## src/rtl/preamble_detect_ctrl.sv

```systemverilog
// rtl/preamble_detect_ctrl.sv - preamble detection sequencer gating the adaptive threshold filter
module preamble_detect_ctrl #(
   parameter int DATA_SIZE = 16,
   parameter int HIT_NUM   = 8,
   parameter int MAX_MISS  = 2,
   parameter int HOLDOFF   = 64,
   parameter int CNT_W     = 16
) (
   input  logic                 clk,
   input  logic                 rst_n,
   input  logic                 en,
   input  logic                 in_valid,
   input  logic [DATA_SIZE-1:0] in_mag,
   input  logic [DATA_SIZE-1:0] porog_in,
   input  logic [CNT_W-1:0]     frame_len,
   input  logic                 frame_abort,
   output logic                 filt_en,
   output logic                 detect,
   output logic                 frame_active,
   output logic [CNT_W-1:0]     sample_idx,
   output logic [1:0]           state_o
);

   localparam int HIT_W  = $clog2(HIT_NUM + 1);
   localparam int MISS_W = $clog2(MAX_MISS + 2);
   localparam int HOLD_W = $clog2(HOLDOFF + 1);

   localparam logic [HIT_W-1:0]  HIT_LAST  = HIT_W'(HIT_NUM - 1);
   localparam logic [MISS_W-1:0] MISS_LAST = MISS_W'(MAX_MISS);
   localparam logic [HOLD_W-1:0] HOLD_LAST = HOLD_W'(HOLDOFF - 1);

   typedef enum logic [1:0] {
      S_SEARCH  = 2'd0,
      S_ARM     = 2'd1,
      S_LOCK    = 2'd2,
      S_HOLDOFF = 2'd3
   } state_t;

   state_t              state;
   logic [HIT_W-1:0]    hit_cnt;
   logic [MISS_W-1:0]   miss_cnt;
   logic [HOLD_W-1:0]   hold_cnt;
   logic [CNT_W-1:0]    len_reg;
   logic [CNT_W-1:0]    last_idx;
   logic                hit;

   assign hit      = in_valid & (in_mag > porog_in);
   assign last_idx = (len_reg == '0) ? '0 : len_reg - 1'b1;
   assign filt_en  = en & in_valid & (state != S_LOCK);
   assign state_o  = state;

   always_ff @(posedge clk or negedge rst_n) begin
      if (!rst_n) begin
         state        <= S_SEARCH;
         hit_cnt      <= '0;
         miss_cnt     <= '0;
         hold_cnt     <= '0;
         len_reg      <= '0;
         detect       <= 1'b0;
         frame_active <= 1'b0;
         sample_idx   <= '0;
      end else begin
         detect <= 1'b0;
         if (!en) begin
            state        <= S_SEARCH;
            hit_cnt      <= '0;
            miss_cnt     <= '0;
            hold_cnt     <= '0;
            frame_active <= 1'b0;
            sample_idx   <= '0;
         end else begin
            case (state)
               // hit_cnt is always 0 in SEARCH, so one compare covers HIT_NUM=1 too
               S_SEARCH, S_ARM: begin
                  if (hit) begin
                     if (hit_cnt == HIT_LAST) begin
                        state        <= S_LOCK;
                        detect       <= 1'b1;
                        frame_active <= 1'b1;
                        len_reg      <= frame_len;
                        sample_idx   <= '0;
                        hit_cnt      <= '0;
                        miss_cnt     <= '0;
                     end else begin
                        state   <= S_ARM;
                        hit_cnt <= hit_cnt + 1'b1;
                     end
                  end else if (in_valid && state == S_ARM) begin
                     if (miss_cnt == MISS_LAST) begin
                        state    <= S_SEARCH;
                        hit_cnt  <= '0;
                        miss_cnt <= '0;
                     end else begin
                        miss_cnt <= miss_cnt + 1'b1;
                     end
                  end
               end
               S_LOCK: begin
                  if (frame_abort) begin
                     state        <= S_HOLDOFF;
                     frame_active <= 1'b0;
                     hold_cnt     <= '0;
                  end else if (in_valid) begin
                     if (sample_idx == last_idx) begin
                        state        <= S_HOLDOFF;
                        frame_active <= 1'b0;
                        hold_cnt     <= '0;
                     end else begin
                        sample_idx <= sample_idx + 1'b1;
                     end
                  end
               end
               S_HOLDOFF: begin
                  if (in_valid) begin
                     if (hold_cnt == HOLD_LAST) begin
                        state    <= S_SEARCH;
                        hold_cnt <= '0;
                     end else begin
                        hold_cnt <= hold_cnt + 1'b1;
                     end
                  end
               end
               default: state <= S_SEARCH;
            endcase
         end
      end
   end

endmodule
```

## config.mk

```make
export PLATFORM = ihp-sg13g2
export DESIGN_NAME = preamble_detect_ctrl
export DESIGN_NICKNAME = d
export VERILOG_FILES = /design/src/rtl/preamble_detect_ctrl.sv
export SDC_FILE = /design/constraint.sdc
export NUM_CORES = 1
export LEC_CHECK = 0
export BUFFER_PORTS_ARGS = -buffer_cell sg13g2_buf_2
export CAP_MARGIN = 20
export CORE_MARGIN = 18
export CORE_UTILIZATION = 53
export DETAILED_ROUTE_END_ITERATION = 16
export PLACE_DENSITY = 0.89
export SETUP_SLACK_MARGIN = 0.3
export SYNTH_ARGS = -nofsm -noshare
export SYNTH_HDL_FRONTEND = slang
export SYNTH_SLANG_ARGS = --single-unit
```

## constraint.sdc

```tcl
create_clock -name clk -period 2.1 [get_ports clk]
set_clock_uncertainty 0.2 [all_clocks]
set_input_delay 0.105 -clock clk [delete_from_list [all_inputs] [get_ports clk]]
set_output_delay 0.105 -clock clk [all_outputs]
set_load 0.02 [all_outputs]
```

* Yosys cells after proc, flatten, opt, wreduce, memory -nomap -nowiden *
Index checks and enable logic that the tools add are counted.

storage, ports and cells
  bits of input ports = 53
  logic and storage cells = 102
  bits in registers = 49
  output and inout port bits = 21

cells by class
  $lt $le $gt $ge = 1
  reduce and logical (&&, ||, !) cells = 11
  bitwise operators = 3
  add/subtract/negate cells = 5
  muxes and demuxes = 49
  equal/unequal tests = 25

operator list
  cell                                                    count
  two-way mux 16 bit                                      7
  two-way mux 7 bit                                       6
  two-way mux 2 bit                                       16
  case mux 16 bit (2 select lines)                        1
  two-way mux 4 bit                                       6
  inequality test 3 bit (second input constant)           7
  adder 16 x 1 -> 16 bit (second input constant)          1
  == test 16 bit                                          1
  > comparator 16 bit                                     1
  zero test 16 bit                                        1
  inequality test 4 bit (second input constant)           4
  subtractor 16 x 1 -> 16 bit (second input constant)     1
  case mux 7 bit (2 select lines)                         1
  inequality test 3 x 1 -> 1 bit (second input constant)  4
  AND reduction 6 bit                                     2
  two-way mux 1 bit                                       10
  AND reduction 4 bit                                     2
  adder 7 x 1 -> 7 bit (second input constant)            1
  == test 7 x 6 -> 1 bit (second input constant)          1
  == test 2 bit (second input constant)                   3
  case mux 2 bit (3 select lines)                         1
  AND reduction 3 bit                                     2
  AND reduction 5 bit                                     1
  adder 4 x 1 -> 4 bit (second input constant)            1
  other kinds (11)                                        13

* Depth between registers and ports, before layout *
Gate-level depths: netlist of run 1.

  word-level depth = 8
  depth in mapped cells = 14
  gate-level depth less buffers = 9

* Least setup slack after synthesis of run 1 *
No wires, ideal clock.

  kind = reg-to-reg
  start point = register len_reg[8]
  end point = register hold_cnt[2]
  data arrival time = 1.929 ns
  path buffers = 4
  stages on the path, launching flop included = 14
  library setup time = 0.126 ns
  slack = -0.155 ns
  clock period less this slack = 2.255 ns
  data required time = 1.774 ns
  cells stage by stage = dfrbpq_1 > buf_8 > or3_1 > buf_4 > nor4_2 > mux2_2 > or3_1 > a221oi_1 > nand4_1 > or2_1 > buf_4 > a221oi_1 > buf_2 > a22oi_1

between the ends
  cells in the longest elaborated chain, start to end = 5
  elaborated cells between the ends (all ways) = 6
  those cells by class = add/sub (1); eq/ne (2); mux (1); reduce/logical (2)

RTL lines
  element                                                          RTL line  text
  start, declared                                                  43        logic [CNT_W-1:0] len_reg;
  start signal, assigned                                           80        len_reg <= frame_len;
  subtractor 16 x 1 -> 16 bit or zero test 16 bit (tied branches)  48        assign last_idx = (len_reg == '0) ? '0 : len_reg - 1'b1;
  two-way mux 16 bit (*)                                           48
  == test 16 bit (*)                                               104       if (sample_idx == last_idx) begin
  inequality test 4 bit (no source line) (*)                       n/a
  AND reduction 4 bit (no source line) (*)                         n/a
  end signal, assigned                                             119       hold_cnt <= hold_cnt + 1'b1;
  end, declared                                                    42        logic [HOLD_W-1:0] hold_cnt;

Every way passes the cells marked *; elsewhere a longest branch is shown, timed or not.
A chain may end at the register's enable or synchronous reset.

* Final worst setup path of run 1 *
  start point = register len_reg[3]
  end point = register sample_idx[1]

between the ends
  cells in the longest elaborated chain, start to end = 5
  elaborated cells between the ends (all ways) = 6
  those cells by class = add/sub (1); eq/ne (2); mux (1); reduce/logical (2)

RTL lines
  element                                                          RTL line  text
  subtractor 16 x 1 -> 16 bit or zero test 16 bit (tied branches)  48
  two-way mux 16 bit (*)                                           48
  == test 16 bit (*)                                               104
  inequality test 3 bit (no source line) (*)                       n/a
  AND reduction 6 bit (no source line) (*)                         n/a
  end signal, assigned                                             109       sample_idx <= sample_idx + 1'b1;
  end, declared                                                    20        output logic [CNT_W-1:0] sample_idx,

Marked as above.

==> reports/results.tsv, run 1 <==
stage	metric	value	unit
floorplan	core	13120	um^2
clocking	clock_latency	0.24	ns
power_and_ir_drop	worst_ir_drop_vdd	2.609	mV
logic_synthesis	syn_area	7140	um^2
timing	max_freq	0.4348	GHz
place	port_buffers	73	
place	dp_cells	627	
layout	final_cells	684	
logic_synthesis	yosys_warnings	1	
critical_path	required	2.01	ns
power_and_ir_drop	p_leak	332.5	nW
floorplan	ioPinCount	74	
power_and_ir_drop	power.share.clock	21.2	%
timing	rsz0062_at_grt	yes	
power_and_ir_drop	swShare	16.83	%
clocking	cts.sink_count	49	
global_route	grt_pass1_wl	27240	um
floorplan	rows	30	
critical_path	criticalPathCategory	flop to flop	
floorplan	start_util	54.43	%
clocking	cts_tree	built	
logic_synthesis	syn_inst	512	
power_and_ir_drop	power_frac_seq	69.5	%
layout	nNetsFinal	732	
clocking	clkTransAtPathRegs	0.05	ns
clocking	cts-root-buf	buf_4	
critical_path	cp.arrival	2.21	ns
routing	routed_wl	17140	um
power_and_ir_drop	power_switching	308.3	uW
layout	register_area	2410	um^2
timing	slew_violations	0	
power_and_ir_drop	comb_power_share	9.3	%
layout	multi_input_area	4162	um^2
power_and_ir_drop	power.density	208.7	nW/um^2
layout	n_antenna_cell	0	
floorplan	die_w	152.1	um
global_route	grt_usage	9.874	%
timing	slew_headroom	86.89	%
clocking	cts_buffers	9	
logic_synthesis	synth_seq_cells	49	
global_route	grt_max_degree	9	
global_route	grt_pass1_vias	4340	
timing	hold_violations	0	
power_and_ir_drop	fin_total_pwr	1.832	mW
routing	dr.first_iter.drc_count	487	
floorplan	die-height	152.1	um
routing	final_antenna_net_count	0	
clocking	cts.path.max_buffers	2	
timing	period_needed	2.300	ns
critical_path	critPathCaptureType	flop	
routing	route.detailed.drc	0	
timing	setup_violations	25	
timing	worst_pin_slew	0.3286	ns
flow_run	maxCapViolations	0	
routing	wl_per_cell	25.06	um
timing	tns	-3.458	ns
power_and_ir_drop	p_int	1.523	mW
critical_path	start_kind	flop	
clocking	htreeDepth	3	
timing	holdWs	0.03675	ns
floorplan	die_area	23120	um^2
routing	dr.pass1.iters	5	
worst_hold_path	hold_class	primary input to flop	
logic_synthesis	synth-seq-area-share	33.62	%
floorplan	tapCellCount	0	
outcome	outcome	complete, but fails checks	
logic_synthesis	yosysUniqueCellTypes	32	
global_route	grt_overflow	0	
global_route	antenna_found_initial	0	
place	place_ws	-0.1549	ns
place	hpwlAfterDp	12530	um
timing	worst_slack	-0.1999	ns
timing	drv_fanout	0	
logic_synthesis	avgSynthCellArea	13.94	um^2
place	gp_congestion	0.5756	
routing	vias_per_cell	6.811	
layout	drive_gt1_share	19.01	%
outcome	violations	negative setup slack	
timing	min_period_over_period	109.5	%
routing	vias	4659	
layout	syn_to_final_growth	22.97	%
layout	fillers	624	
critical_path	path_max_fanout	5	
logic_synthesis	synth_nets	565	
-- power by group through the flow --
stage,Combinational [mW],Clock [mW],Sequential [mW]
final,0.171,0.388,1.27
after global routing,0.187,0.429,1.27
after CTS,0.168,0.389,1.27
after detailed placement,0.146,0,1.29
after global placement,0.137,0,1.29
after floorplan,0.0727,0,1.29
-- placed cells by master, fill, tap and decap left out --
cell type | netlist | final
dlygate4sd3_1 | 0 | 19
nand2b_1 | 20 | 20
dfrbpq_1 | 49 | 44
or2_2 | 0 | 2
nor3_1 | 23 | 22
nor2_1 | 28 | 28
a221oi_1 | 10 | 10
nor4_1 | 12 | 9
nand3_1 | 36 | 36
buf_8 | 4 | 3
nand2_1 | 30 | 28
buf_1 | 31 | 90
buf_2 | 9 | 93
o21ai_1 | 48 | 48
a21oi_1 | 26 | 25
and4_1 | 3 | 3
a21o_1 | 5 | 5
or2_1 | 11 | 9
nand3b_1 | 4 | 4
nand4_1 | 11 | 11
or3_1 | 13 | 12
a21oi_2 | 3 | 4
and3_1 | 2 | 2
nand2_2 | 0 | 2
nor3_2 | 0 | 1
inv_1 | 27 | 34
or4_1 | 16 | 16
a22oi_1 | 15 | 15
and2_1 | 15 | 15
mux2_1 | 22 | 22
xor2_1 | 10 | 10
mux2_2 | 1 | 1
or3_2 | 0 | 1
xnor2_1 | 9 | 9
nor4_2 | 5 | 8
dfrbpq_2 | 0 | 5
buf_4 | 6 | 10
nor2b_1 | 8 | 8
-- Yosys cell counts, drive strengths merged --
library cell	n	area share, %
buf	50	6.8
dfrbpq	49	34
o21ai	48	6.1
nand3	36	4.6
nand2	30	3.0
a21oi	29	3.9
nor2	28	2.8
inv	27	2.1
mux2	23	5.9
nor3	23	2.9
nand2b	20	2.5
nor4	17	3.4
or4	16	3.3
a22oi	15	2.3
and2	15	1.9
or3	13	2.3
nand4	11	1.7
or2	11	1.4
a221oi	10	2.0
xor2	10	2.0
xnor2	9	1.8
nor2b	8	1.0
a21o	5	0.89
nand3b	4	0.71
and4	3	0.61
and3	2	0.36
-- routing by layer --
| metal | routed length [um] | part of all wire (%) | vias to the layer above | global-route usage [%] |
|---|---|---|---|---|
| Metal2 | 8633 | 50 | 2137 | 27.01 |
| Metal5 | 24 | 0.14 | - | 0 |
| Metal3 | 6691 | 39 | 320 | 13.45 |
| Metal1 | - | - | 2199 | - |
| Metal4 | 1795 | 10 | 3 | 0.8668 |
-- critical path, stage by stage (launching register included) --
cell and delay [ns]:
dfrbpq_2 0.20, or4_1 0.25, buf_2 0.10, or3_1 0.17, or3_1 0.15, xnor2_1 0.13
mux2_1 0.19, a22oi_1 0.18, buf_2 0.15, o21ai_1 0.09, buf_2 0.11, buf_1 0.07
o21ai_1 0.08, nand3_1 0.09
-- path summary, 6_finish.rpt --
path | startpoint | to | slack [ns] | cells past startpoint
max in group asynchronous | rst_n | miss_cnt[1] | 0.91 | 5
worst max register to register | len_reg[3] | sample_idx[1] | -0.20 | 13
worst max-delay path | len_reg[3] | sample_idx[1] | -0.20 | 13
worst min-delay path | in_valid | hold_cnt[0] | 0.04 | 4
min in group asynchronous | rst_n | len_reg[10] | 0.23 | 2
worst min register to register | hold_cnt[6] | hold_cnt[6] | 0.09 | 2
-- through the flow --
| step | util (%) | area, um^2 |
|---|---|---|
| floorplan | - | 7161 |
| global placement | 61.16 | 8023 |
| detailed placement | 61.16 | 8023 |
| CTS | 66.29 | 8696 |
| global route | 66.93 | 8780 |
| finish | 66.93 | 8780 |
-- area by class of cell --
type	instances	share of cell area, %
repair buffers	206	21.55
clock inverters	7	0.4340
clock buffers	9	1.488
inverters	27	1.674
flip-flops and latches	49	27.44
multi-input cells	386	47.41
-- what timing repair did --
item / in CTS / in global routing
setup buffers: 16 / 6
setup endpoints to repair: 25 / 40
hold buffers: 19 / 0
endpoints found under the hold margin: 25 / 0
pin swaps: 28 / 17
gates resized for setup: 17 / 12
-- logic make-up after synthesis --
| kind of cell | synth area share, % |
|---|---|
| AND/OR/NAND/NOR | 32.53 |
| flip-flops | 33.62 |
| multiplexers | 5.871 |
| XOR/XNOR | 3.863 |
| AO/OA/AOI/OAI | 15.22 |
| buffers and inverters | 8.895 |
Power figures use the tool's default switching activity.
==> inputs of run 2 (changes only) <==
- CORE_UTILIZATION: 53 -> 44
- MAX_ROUTING_LAYER: default -> Metal4
- PLACE_DENSITY: 0.89 -> 0.77
==> run 2 against run 1 <==
Compared with the run above:
- the flow still finishes with violations (negative setup slack)
- fmax increased by 0.62%
- final cell count decreased by 2.3%
- clock power about the same
- worst hold slack got worse by 0.0064 ns
- sequential cell count unchanged
- sequential share of layout area increased by 0.39 points
- non-clock buffer count decreased by 16
- routed wire length decreased by 5.8%
- critical endpoint is now sample_idx[12]
- largest cell class unchanged
- highest routed layer is now Metal4
==> reports/results.tsv, run 2 (synthesized netlist as in run 1, its figures left out) <==
stage	metric	value	unit	change
outcome	outcome	complete, but fails checks		
outcome	violations	negative setup slack		
place	place_ws	-0.1960	ns	-0.04112 ns
layout	stdcell_area	8631	um^2	-1.7%
timing	slew_headroom	82.61	%	-4.3 points
power_and_ir_drop	p_leak	500.4	nW	+50%
place	hpwlAfterDp	12440	um	-0.67%
critical_path	cpPeakStageDelay	0.20	ns	-0.05 ns
timing	setup_violations	25		unchanged
critical_path	cp.arrival	2.19	ns	-0.02 ns
global_route	antenna_found_initial	0		unchanged
timing	worst_slack	-0.1857	ns	+0.01419 ns
routing	route.detailed.drc	0		unchanged
global_route	grt_overflow	0		unchanged
routing	wl_per_cell	24.18	um	-3.5%
critical_path	path_cells	or3_1 > buf_2 > nor4_1 > o21ai_1 > xor2_1 > nor4_2 > nand4_1 > buf_2 > buf_2 > o21ai_1 > buf_2 > a22oi_1 > o21ai_1		
timing	slew_violations	0		unchanged
place	gp_congestion	0.7018		+22%
timing	max_freq	0.4375	GHz	+0.62%
clocking	htreeDepth	3		unchanged
layout	syn_to_final_growth	20.89	%	
critical_path	cp_slowest_cell	dfrbpq_2		
floorplan	die-height	163.4	um	+7.4%
power_and_ir_drop	power.density	211.5	nW/um^2	+1.4%
critical_path	critPathCaptureType	flop		
routing	vias_per_cell	6.434		-5.5%
floorplan	die_w	163.4	um	+7.4%
critical_path	reg2reg_depth	13		unchanged
critical_path	required	2.00	ns	about the same
power_and_ir_drop	worst_ir_drop_vdd	4.072	mV	+56%
critical_path	start_kind	flop		
routing	dr.pass1.iters	6		+1
power_and_ir_drop	swShare	16.68	%	-0.15 points
routing	routed_wl	16160	um	-5.8%
global_route	grt_usage	11.44	%	+1.6 points
timing	tns	-3.396	ns	+0.06279 ns
timing	min_period_over_period	108.8	%	-0.68 points
global_route	grt_pass1_wl	26180	um	-3.9%
floorplan	die_area	26690	um^2	+15%
worst_hold_path	min_path_cells	4		unchanged
routing	vias	4298		-7.7%
worst_hold_path	hold_class	primary input to flop		
routing	dr.first_iter.drc_count	341		-30%
power_and_ir_drop	power.share.clock	21.2	%	about the same
layout	n_antenna_cell	0		unchanged
critical_path	criticalPathCategory	flop to flop		
global_route	grt_pass1_vias	4170		-3.9%
clocking	cts-root-buf	buf_4		
place	placed_cell_area	7947	um^2	-0.95%
layout	register_area	2402	um^2	-0.30%
layout	multi_input_area	4168	um^2	+0.13%
floorplan	start_util	45.17	%	-9.3 points
clocking	clock_latency	0.24	ns	about the same
power_and_ir_drop	p_int	1.521	mW	-0.17%
power_and_ir_drop	power_frac_seq	69.7	%	+0.2 points
global_route	grt_max_degree	9		unchanged
floorplan	ioPinCount	74		unchanged
clocking	cts.path.max_buffers	2		unchanged
timing	hold_violations	0		unchanged
power_and_ir_drop	comb_power_share	9.1	%	-0.2 points
routing	final_antenna_net_count	0		unchanged
power_and_ir_drop	fin_total_pwr	1.826	mW	-0.34%
timing	worst_pin_slew	0.4360	ns	+0.1074 ns
layout	most-common-layout-cells	buf_2 (90), buf_1 (78), o21ai_1 (48), dfrbpq_1 (48), nand3_1 (36)		
timing	rsz0062_at_grt	yes		
clocking	cts_tree	built		
clocking	cts_buffers	9		unchanged
timing	period_needed	2.286	ns	-0.01419 ns
flow_run	maxCapViolations	0		unchanged
layout	fillers	881		+41%
critical_path	path_max_fanout	6		+1
layout	fin_util	54.60	%	-12 points
clocking	cts.sink_count	49		unchanged
floorplan	rows	33		+10%
critical_path	cpMostUsedCell	buf_2		
floorplan	core	15810	um^2	+20%
place	port_buffers	73		unchanged
timing	drv_fanout	0		unchanged
layout	drive_gt1_share	18.26	%	-0.74 points
layout	layout_commonest_cell	buf_2		
clocking	clkTransAtPathRegs	0.05	ns	about the same
floorplan	tapCellCount	0		unchanged
power_and_ir_drop	power_switching	304.5	uW	-1.2%
layout	nNetsFinal	716		-2.2%
==> run 2: through the flow <==
step	instances	hold slack, ns
3_3_place_gp	620	0.06654
2_1_floorplan	512	0.002008
6_report	668	0.03033
4_1_cts	665	0.02044
5_1_grt	668	0.04092
3_5_place_dp	620	0.08483
==> run 2: layout make-up <==
cell class,instances,share of cell area [%]
inverters,27,1.703
multi-input cells,386,48.29
repair buffers,190,20.22
clock buffers,9,1.514
clock inverters,7,0.4415
flip-flops and latches,49,27.83
==> run 2: path summary, 6_finish.rpt <==
path                                       end        start  slack (ns)
worst max-delay path            sample_idx[12]   len_reg[8]       -0.19
worst min-delay path               hold_cnt[0]     in_valid        0.03
worst max register to register  sample_idx[12]   len_reg[8]       -0.19
worst min register to register     hold_cnt[6]  hold_cnt[6]        0.10
max in group asynchronous          hold_cnt[6]        rst_n        0.88
min in group asynchronous          len_reg[13]        rst_n        0.28
==> run 2: repair_timing <==
item / CTS / global route
gates resized for setup: 11 / 14
setup buffers: 10 / 3
pin swaps: 34 / 18
hold endpoints to repair: 28 / 0
setup endpoints to repair: 25 / 39
hold buffers: 19 / 0
==> run 2: power groups by stage <==
stage          logic (mW)  registers [mW]  clock network, mW
2_1_floorplan      0.0727            1.29                  0
3_3_place_gp        0.137            1.29                  0
3_5_place_dp        0.143            1.29                  0
4_1_cts             0.164            1.27              0.399
5_1_grt             0.183            1.27              0.437
6_report            0.166            1.27              0.387
==> run 2: per-layer routing <==
metal	vias to the layer above	global-route usage, %	wire length [um]
Metal1	2171	-	-
Metal2	1933	21.66	8326
Metal3	194	12.27	6883
Metal4	0	0.1366	945
Metal5	-	-	0
==> run 2: worst max-delay path: cells and delay by family, from the launching register on <==
family / cells / cell delay (ns)
AND/OR/NAND/NOR: 4 / 0.74
flip-flops: 1 / 0.20
AO/OA/AOI/OAI: 4 / 0.40
buffers and inverters: 4 / 0.48
XOR/XNOR: 1 / 0.12
